## src/rtl/twos_comp_defs.sv

```systemverilog
// Shared definitions for the bit-serial two's-complement negator.
// State encodings and the default operand width.
package twos_comp_defs;

  localparam int TC_WIDTH_DEF = 3;

  typedef enum logic [1:0] {
    ST_IDLE   = 2'd0,
    ST_COPY   = 2'd1,
    ST_INVERT = 2'd2,
    ST_DONE   = 2'd3
  } tc_state_t;

endpackage

```

## src/rtl/twos_comp_bit_cell.sv

```systemverilog
// Mealy cell of the copy-until-first-1-then-invert rule.
// Result bit is b flipped once a 1 has been seen on an earlier bit.
module twos_comp_bit_cell (
  input  logic b,
  input  logic seen_one,
  output logic r,
  output logic next_seen
);

  // Pure combinational cell, no state of its own
  always_comb begin
    r         = b ^ seen_one;
    next_seen = seen_one | b;
  end

endmodule

```

## src/rtl/serial_twos_comp.sv

```systemverilog
// Bit-serial WIDTH-bit negator, LSB-first, valid/ready on both sides.
// Optional bitstream ports under SERIAL_TWOS_COMP_BITSTREAM_EN.
module serial_twos_comp
  import twos_comp_defs::*;
#(
  parameter int WIDTH = TC_WIDTH_DEF
) (
  input  logic             clk,
  input  logic             rst,
  input  logic             in_valid,
  output logic             in_ready,
  input  logic [WIDTH-1:0] in_data,
  output logic             out_valid,
  input  logic             out_ready,
  output logic [WIDTH-1:0] out_data,
  output logic             out_zero,
  output logic             out_ovf
`ifdef SERIAL_TWOS_COMP_BITSTREAM_EN
  ,
  output logic             ser_bit,
  output logic             ser_vld
`endif
);

  localparam int CNT_W = $clog2(WIDTH + 1);
  localparam logic [CNT_W-1:0] LAST_CNT = CNT_W'(WIDTH - 1);

  tc_state_t        r_state;
  // Operand bits shift out at the LSB while result bits
  // enter at the MSB, so one register serves both roles.
  logic [WIDTH-1:0] r_sh;
  logic [CNT_W-1:0] r_cnt;
  logic             r_seen;
  logic             r_in_ready;
  logic             r_out_valid;
  logic [WIDTH-1:0] r_out_data;
  logic             r_zero;
  logic             r_ovf;

  logic             w_b;
  logic             w_r;
  logic             w_next_seen;

  assign w_b = r_sh[0];

  twos_comp_bit_cell u_cell (
    .b         (w_b),
    .seen_one  (r_seen),
    .r         (w_r),
    .next_seen (w_next_seen)
  );

  // FSM, shift/count datapath and registered handshake/flags
  always_ff @(posedge clk) begin
    if (rst) begin
      r_state     <= ST_IDLE;
      r_sh        <= '0;
      r_cnt       <= '0;
      r_seen      <= 1'b0;
      r_in_ready  <= 1'b1;
      r_out_valid <= 1'b0;
      r_out_data  <= '0;
      r_zero      <= 1'b0;
      r_ovf       <= 1'b0;
    end else begin
      unique case (r_state)
        ST_IDLE: begin
          if (in_valid && r_in_ready) begin
            r_sh       <= in_data;
            r_cnt      <= '0;
            r_seen     <= 1'b0;
            r_in_ready <= 1'b0;
            r_state    <= ST_COPY;
          end
        end
        ST_COPY, ST_INVERT: begin
          r_sh   <= {w_r, r_sh[WIDTH-1:1]};
          r_seen <= w_next_seen;
          r_cnt  <= r_cnt + 1'b1;
          if (r_cnt == LAST_CNT) begin
            r_state     <= ST_DONE;
            r_out_valid <= 1'b1;
            r_out_data  <= {w_r, r_sh[WIDTH-1:1]};
            r_zero      <= ~w_next_seen;
            // first 1 arriving on the MSB means a == most negative
            r_ovf       <= w_b & ~r_seen;
          end else begin
            r_state <= w_next_seen ? ST_INVERT : ST_COPY;
          end
        end
        ST_DONE: begin
          if (out_ready) begin
            r_out_valid <= 1'b0;
            r_in_ready  <= 1'b1;
            r_state     <= ST_IDLE;
          end
        end
        default: r_state <= ST_IDLE;
      endcase
    end
  end

  assign in_ready  = r_in_ready;
  assign out_valid = r_out_valid;
  assign out_data  = r_out_data;
  assign out_zero  = r_zero;
  assign out_ovf   = r_ovf;

`ifdef SERIAL_TWOS_COMP_BITSTREAM_EN
  // Live result bit for a downstream bit-serial consumer
  always_comb begin
    ser_vld = ~rst & ((r_state == ST_COPY) | (r_state == ST_INVERT));
    ser_bit = ser_vld & w_r;
  end
`endif

endmodule

```

## config.mk

```make
export PLATFORM = ihp-sg13g2
export DESIGN_NAME = serial_twos_comp
export DESIGN_NICKNAME = d
export VERILOG_FILES = /design/src/rtl/twos_comp_defs.sv /design/src/rtl/twos_comp_bit_cell.sv /design/src/rtl/serial_twos_comp.sv
export SDC_FILE = /design/constraint.sdc
export NUM_CORES = 1
export LEC_CHECK = 0
export BUFFER_PORTS_ARGS = -buffer_cell sg13g2_buf_2
export CORE_AREA = 24 24 87 90
export DETAILED_ROUTE_END_ITERATION = 10
export DIE_AREA = 0 0 111 114
export PLACE_DENSITY_LB_ADDON = 0.12
export SYNTH_ARGS = -nofsm -noshare
export SYNTH_HDL_FRONTEND = slang
export SYNTH_SLANG_ARGS = --single-unit
```

## constraint.sdc

```tcl
create_clock -name clk -period 1.25 [get_ports clk]
set_input_delay 0.0625 -clock clk [delete_from_list [all_inputs] [get_ports clk]]
set_output_delay 0.0625 -clock clk [all_outputs]
set_load 0.02 [all_outputs]
```

==> results of run 1 <==
-- cell usage in the layout (no fill, tap or decap), types with 3 or more instances in the layout --
| master | Yosys | layout |
|---|---|---|
| a21oi_1 | 12 | 12 |
| buf_1 | 2 | 4 |
| buf_2 | 0 | 18 |
| dfrbpq_1 | 15 | 15 |
| inv_1 | 3 | 4 |
| nand2_1 | 9 | 9 |
| nand2b_1 | 5 | 5 |
| nor2_1 | 9 | 9 |
| nor2b_1 | 3 | 3 |
| o21ai_1 | 3 | 3 |
| tiehi | 1 | 15 |
| xor2_1 | 3 | 3 |
-- per-stage QoR --
| stage | hold WS (ns) | util | std cells | power, mW |
|---|---|---|---|---|
| 6_report | 0.0223 | 0.421 | 113 | 1.04 |
| 5_1_grt | 0.000807 | 0.421 | 113 | 1.10 |
| 4_1_cts | 0.0152 | 0.421 | 113 | 1.05 |
| 3_5_place_dp | 0.215 | 0.408 | 107 | 0.862 |
| 3_3_place_gp | 0.219 | 0.408 | 107 | 0.863 |
| 2_1_floorplan | 0.115 | - | 92 | 0.824 |
-- critical path, cell delays in order (launching register included) --
cell and delay (ns):
dfrbpq_1 0.21, or2_2 0.15, o21ai_1 0.15, buf_1 0.19, or3_1 0.13, a21oi_1 0.06
-- layer usage --
metal	part of all wire	vias up	GRT usage	wire length, um
Metal5	0	-	0	0
Metal4	0.021	0	0	45
Metal3	0.47	9	0.0466	1030
Metal2	0.51	247	0.0679	1120
Metal1	-	325	-	-
-- power breakdown --
group	internal (mW)	switching (mW)
sequential	0.694	0.0213
combinational	0.0709	0.0671
clock	0.0812	0.105
-- synth_stat cells (all sizes together) --
| master | instances | share of area |
|---|---|---|
| dfrbpq | 15 | 0.56 |
| a21oi | 12 | 0.083 |
| nand2 | 9 | 0.050 |
| nor2 | 9 | 0.050 |
| nand2b | 5 | 0.034 |
| nor2b | 4 | 0.030 |
| inv | 3 | 0.012 |
| o21ai | 3 | 0.021 |
| xor2 | 3 | 0.033 |
| and2 | 2 | 0.014 |
| buf | 2 | 0.011 |
| mux2 | 2 | 0.029 |
| or2 | 2 | 0.015 |
| or3 | 2 | 0.019 |
| a221oi | 1 | 0.011 |
| a22oi | 1 | 0.0082 |
| nand3b | 1 | 0.0096 |
| nor3 | 1 | 0.0069 |
| tiehi | 1 | 0.0055 |
-- worst min path at each step --
stage | end | slack, ns
finish | out_valid | 0.02
global route | out_valid | 0.0008
CTS | out_valid | 0.02
detailed placement | out_valid | 0.22
global placement | out_valid | 0.22
floorplan | out_data[1] | 0.12
-- logic make-up after synthesis --
group | Yosys count
xor+xnor | 3
compound gates | 17
flops | 15
simple gates | 35
buf+inv | 5
other cells | 1
mux | 2
-- state kept, by name, indices dropped and copies added (netlist names) --
register / cells
r_state: 2
r_seen: 1
out_valid: 1
out_zero: 1
r_cnt: 2
out_ovf: 1
r_sh: 3
out_data: 3
in_ready: 1
-- layout make-up --
type	count	area share
repair buffers	17	0.0917
flip-flops and latches	15	0.459
clock inverters	1	0.00340
tie cells	15	0.0679
inverters	3	0.0102
multi-input cells	57	0.340
clock buffers	5	0.0283
==> impl_metrics.json, run 1 <==
{
  "synth-compound-area-share": 0.123,
  "ant_nets": 0,
  "io_buffers": 13,
  "antenna_found_initial": 0,
  "cts_tree": "built",
  "multi_input_area_um2": 544,
  "cellLeakagePower_nw": 142,
  "start_util": 0.346,
  "routed-via-count": 581,
  "hold_path.class": "in2reg",
  "worstHoldStart": "rst",
  "antenna_cells": 0,
  "fmax_ghz": 1.00,
  "cp-start-kind": "register",
  "synth-simple-area-share": 0.229,
  "synth_comb_area_leader": "simple AND/OR/NAND/NOR gates",
  "placed_cell_area_um2": 1550,
  "htreeDepth": 2,
  "setup_viol": 0,
  "hold_buffers": 0,
  "r2r-start": "r_state[1]",
  "outcome": "completed",
  "remaining_drc_errors": 0,
  "syn_avg_cell_area_um2": 16.9,
  "dp_hpwl_um": 1740,
  "fin_crit_sh": 0.799,
  "clock_latency_ns": 0.18,
  "p_per_area_nw_per_um2": 649,
  "worst_pin_slew_ns": 0.158,
  "place_congestion": 0.484,
  "r2r_slack_ns": 0.25,
  "crit_fanout": 8,
  "rsz0062_at_grt": "no",
  "die-area_um2": 12700,
  "drv_slew": 0,
  "synth_xor_area_frac": 0.0331,
  "worst_slack_ns": 0.252,
  "fillers": 245,
  "pre_cts_ws_ns": 0.253,
  "areaGrowthSynthToFinish_pct": 21.6,
  "firstDrtPassIters": 5,
  "ir_worst_vdd_v": 0.00480,
  "clock-root-buffer": "buf_2",
  "cts_sinks": 15,
  "cp.arrival_ns": 1.07,
  "drt_wl_total_um": 2190,
  "tap_cells": 0,
  "numCtsBuffers": 5,
  "seq_area_frac_synth": 0.558,
  "core_region_area_um2": 3800,
  "cts_resized": 0,
  "cp-endpoint": "r_sh[0]",
  "vias_per_cell": 5.14,
  "regArea_um2": 735,
  "path_class": "reg2reg",
  "synth.distinct_cells": 22,
  "ios": 14,
  "tns_ns": 0,
  "floorplan.die.height_um": 114,
  "drv_fanout": 0,
  "cp-startpoint": "r_state[1]",
  "period_minus_slack_ns": 0.998,
  "nets": 121,
  "final_area_um2": 1600,
  "skew_ns": 0.00243,
  "postCtsSetupBuffers": 0,
  "die_x_um": 111,
  "grt_pass1_vias": 604,
  "synth_mux_area_frac": 0.0289,
  "ff2ff_path_depth": 5,
  "required_ns": 1.32,
  "drt-wirelength-per-cell_um": 19.4,
  "grt_pass1_wl_um": 3570,
  "r2r-end": "r_sh[0]",
  "grt_max_degree": 9,
  "grtUsageTotal": 0.0279,
  "syn-instance-count": 78,
  "ys_ff_latch": 15,
  "hold_viol_final": 0,
  "yosysWarningCount": 1,
  "worstHoldPathCells": 2,
  "synth.cell_area_um2": 1320,
  "clkTransAtPathRegs_ns": 0.05,
  "end_kind": "register",
  "drive_above_1_share": 0.186,
  "rows": 16,
  "cts_max_path_buffers": 2,
  "slew_headroom": 0.937,
  "gr-total-overflow": 0,
  "drt-initial-drc-count": 42,
  "cap_violations": 0
}
Note: power is estimated with default switching activity, not from simulation.
==> inputs of run 2 (changes only) <==
==> constraint.sdc (replaced) <==
create_clock -name clk -period 1 [get_ports clk]
set_input_delay 0.05 -clock clk [delete_from_list [all_inputs] [get_ports clk]]
set_output_delay 0.05 -clock clk [all_outputs]
set_load 0.02 [all_outputs]
==> run 2 against run 1 <==
Effect of this change: count of clock-buffer cells in the layout unchanged; wire length increased by 4.6%; clock power increased by 27%; first-iteration DRC count decreased by 40%; flip-flop and latch count unchanged; register-to-register slack got worse by 0.20 ns; power increased by 28%; sequential power increased by 25%; non-clock buffer count increased by 7; via count increased by 5.0%; critical path type unchanged.
==> impl_metrics.json, run 2 (synthesis results as in run 1) <==
{
  "cp-start-kind": "register",
  "pre_cts_ws_ns": -0.0132,
  "ios": 14,
  "drive_above_1_share": 0.208,
  "layout_commonest_cell": "buf_2",
  "path_class": "reg2reg",
  "hold_viol_final": 0,
  "dp_hpwl_um": 1750,
  "cts_tree": "built",
  "p_int_mw": 1.07,
  "nets": 128,
  "worst_slack_ns": 0.0478,
  "remaining_drc_errors": 0,
  "rows": 16,
  "fillers": 249,
  "period_minus_slack_ns": 0.952,
  "cp.arrival_ns": 1.01,
  "p_switching_mw": 0.253,
  "worst_pin_slew_ns": 0.179,
  "drt-wirelength-per-cell_um": 19.1,
  "final_util": 0.439,
  "vias_per_cell": 5.08,
  "ff2ff_path_depth": 5,
  "fin_crit_sh": 0.952,
  "die-area_um2": 12700,
  "gr-total-overflow": 0,
  "setup_viol": 0,
  "comb_power_share": 0.148,
  "required_ns": 1.06,
  "timing.critical_path.cells": "or2_2 -> o21ai_1 -> buf_2 -> nand2_1 -> a21oi_1",
  "gr-usage-metal4": 0,
  "max_stage_delay_ns": 0.20,
  "floorplan.die.height_um": 114,
  "layout_common_cells": "20 x buf_2, 15 x tiehi, 13 x dfrbpq_1, 12 x a21oi_1",
  "place_congestion": 0.488,
  "core_region_area_um2": 3800,
  "die_x_um": 111,
  "ant_nets": 0,
  "clock_latency_ns": 0.19,
  "worstHoldPathCells": 3,
  "drt-initial-drc-count": 25,
  "routed-via-count": 610,
  "tap_cells": 0,
  "p_seq_frac": 0.674,
  "sw_frac_of_total": 0.190,
  "use_metal2": 0.0698,
  "drt_wl_total_um": 2290,
  "grt-busiest-layer": "Metal2",
  "grt_max_degree": 8,
  "crit_family": "compound AO/OA/AOI/OAI gates",
  "slowest_stage": "dfrbpq_2",
  "antenna_found_initial": 0,
  "crit_buf_inv": 1,
  "io_buffers": 13,
  "ir_worst_vdd_v": 0.00619,
  "p_per_area_nw_per_um2": 795,
  "fmax_ghz": 1.05,
  "outcome": "completed",
  "cap_violations": 0,
  "clkTransAtPathRegs_ns": 0.05,
  "grt_pass1_wl_um": 3560,
  "regArea_um2": 738,
  "start_util": 0.346,
  "crit_fanout": 7,
  "cts_max_path_buffers": 2,
  "numCtsBuffers": 5,
  "cellLeakagePower_nw": 136,
  "multi_input_area_um2": 544,
  "clkPwrFrac": 0.178,
  "drv_slew": 0,
  "hold_path.class": "in2reg",
  "drv_fanout": 0,
  "firstDrtPassIters": 4,
  "placed_cell_area_um2": 1570,
  "grt_pass1_vias": 617,
  "path_depth": 5,
  "grtUsageTotal": 0.0280,
  "antenna_cells": 0,
  "cts_sinks": 15,
  "areaGrowthSynthToFinish_pct": 26.7,
  "skew_ns": 0.00292,
  "slew_headroom": 0.929,
  "htreeDepth": 2,
  "clock-root-buffer": "buf_2",
  "final_area_um2": 1670,
  "end_kind": "register",
  "rsz0062_at_grt": "yes",
  "gr-usage-metal3": 0.0455
}
run 2: changes by cell type in the layout (fill, tap and decap cells not counted), sizes merged:
cell and change:
dlygate4sd3 +1, buf +6
run 2: what timing repair did:
| item | in CTS | in global routing |
|---|---|---|
| setup endpoints to repair | 5 | 12 |
| pin swaps | 0 | 2 |
| resized for setup | 1 | 2 |
| hold endpoints to repair | 1 | 0 |
| setup buffers | 0 | 4 |
| hold buffers | 1 | 0 |
run 2: power by group through the flow:
stage / registers, mW / logic (mW) / clock network [mW]
floorplan: 0.903 / 0.128 / 0
global placement: 0.904 / 0.179 / 0
detailed placement: 0.904 / 0.177 / 0
CTS: 0.892 / 0.183 / 0.249
global route: 0.896 / 0.218 / 0.279
finish: 0.894 / 0.197 / 0.237
run 2: layout make-up:
cell class,instances,area share
inverters,3,0.00978
tie cells,15,0.0652
flip-flops and latches,15,0.442
multi-input cells,57,0.326
repair buffers,24,0.126
clock buffers,5,0.0272
clock inverters,1,0.00326
run 2: stage by stage:
| stage | setup TNS, ns | instances | hold WS [ns] | power, mW |
|---|---|---|---|---|
| floorplan | 0 | 92 | 0.103 | 1.03 |
| global placement | -0.0202 | 109 | 0.208 | 1.08 |
| detailed placement | -0.0304 | 109 | 0.200 | 1.08 |
| finish | 0 | 120 | 0.0889 | 1.33 |
| CTS | 0 | 116 | 0.0802 | 1.32 |
| global route | -0.0524 | 120 | 0.0805 | 1.39 |
run 2: worst register-to-register path, stage by stage, from the launching register on:
cell	delay, ns
dfrbpq_2	0.20
or2_2	0.15
o21ai_1	0.17
buf_2	0.16
nand2_1	0.07
a21oi_1	0.07
run 2: final timing paths:
| kind | endpoint | startpoint | slack (ns) |
|---|---|---|---|
| hold / removal | in_ready | out_ready | 0.09 |
| setup reg to reg | r_sh[0] | r_state[0] | 0.05 |
| setup / recovery | r_sh[0] | r_state[0] | 0.05 |
| hold reg to reg | out_data[1] | out_data[1] | 0.30 |
run 2: metal layers:
layer	part of all wire	routed length (um)
Metal4	0.0022	5
Metal2	0.55	1270
Metal5	0	0
Metal3	0.44	1020
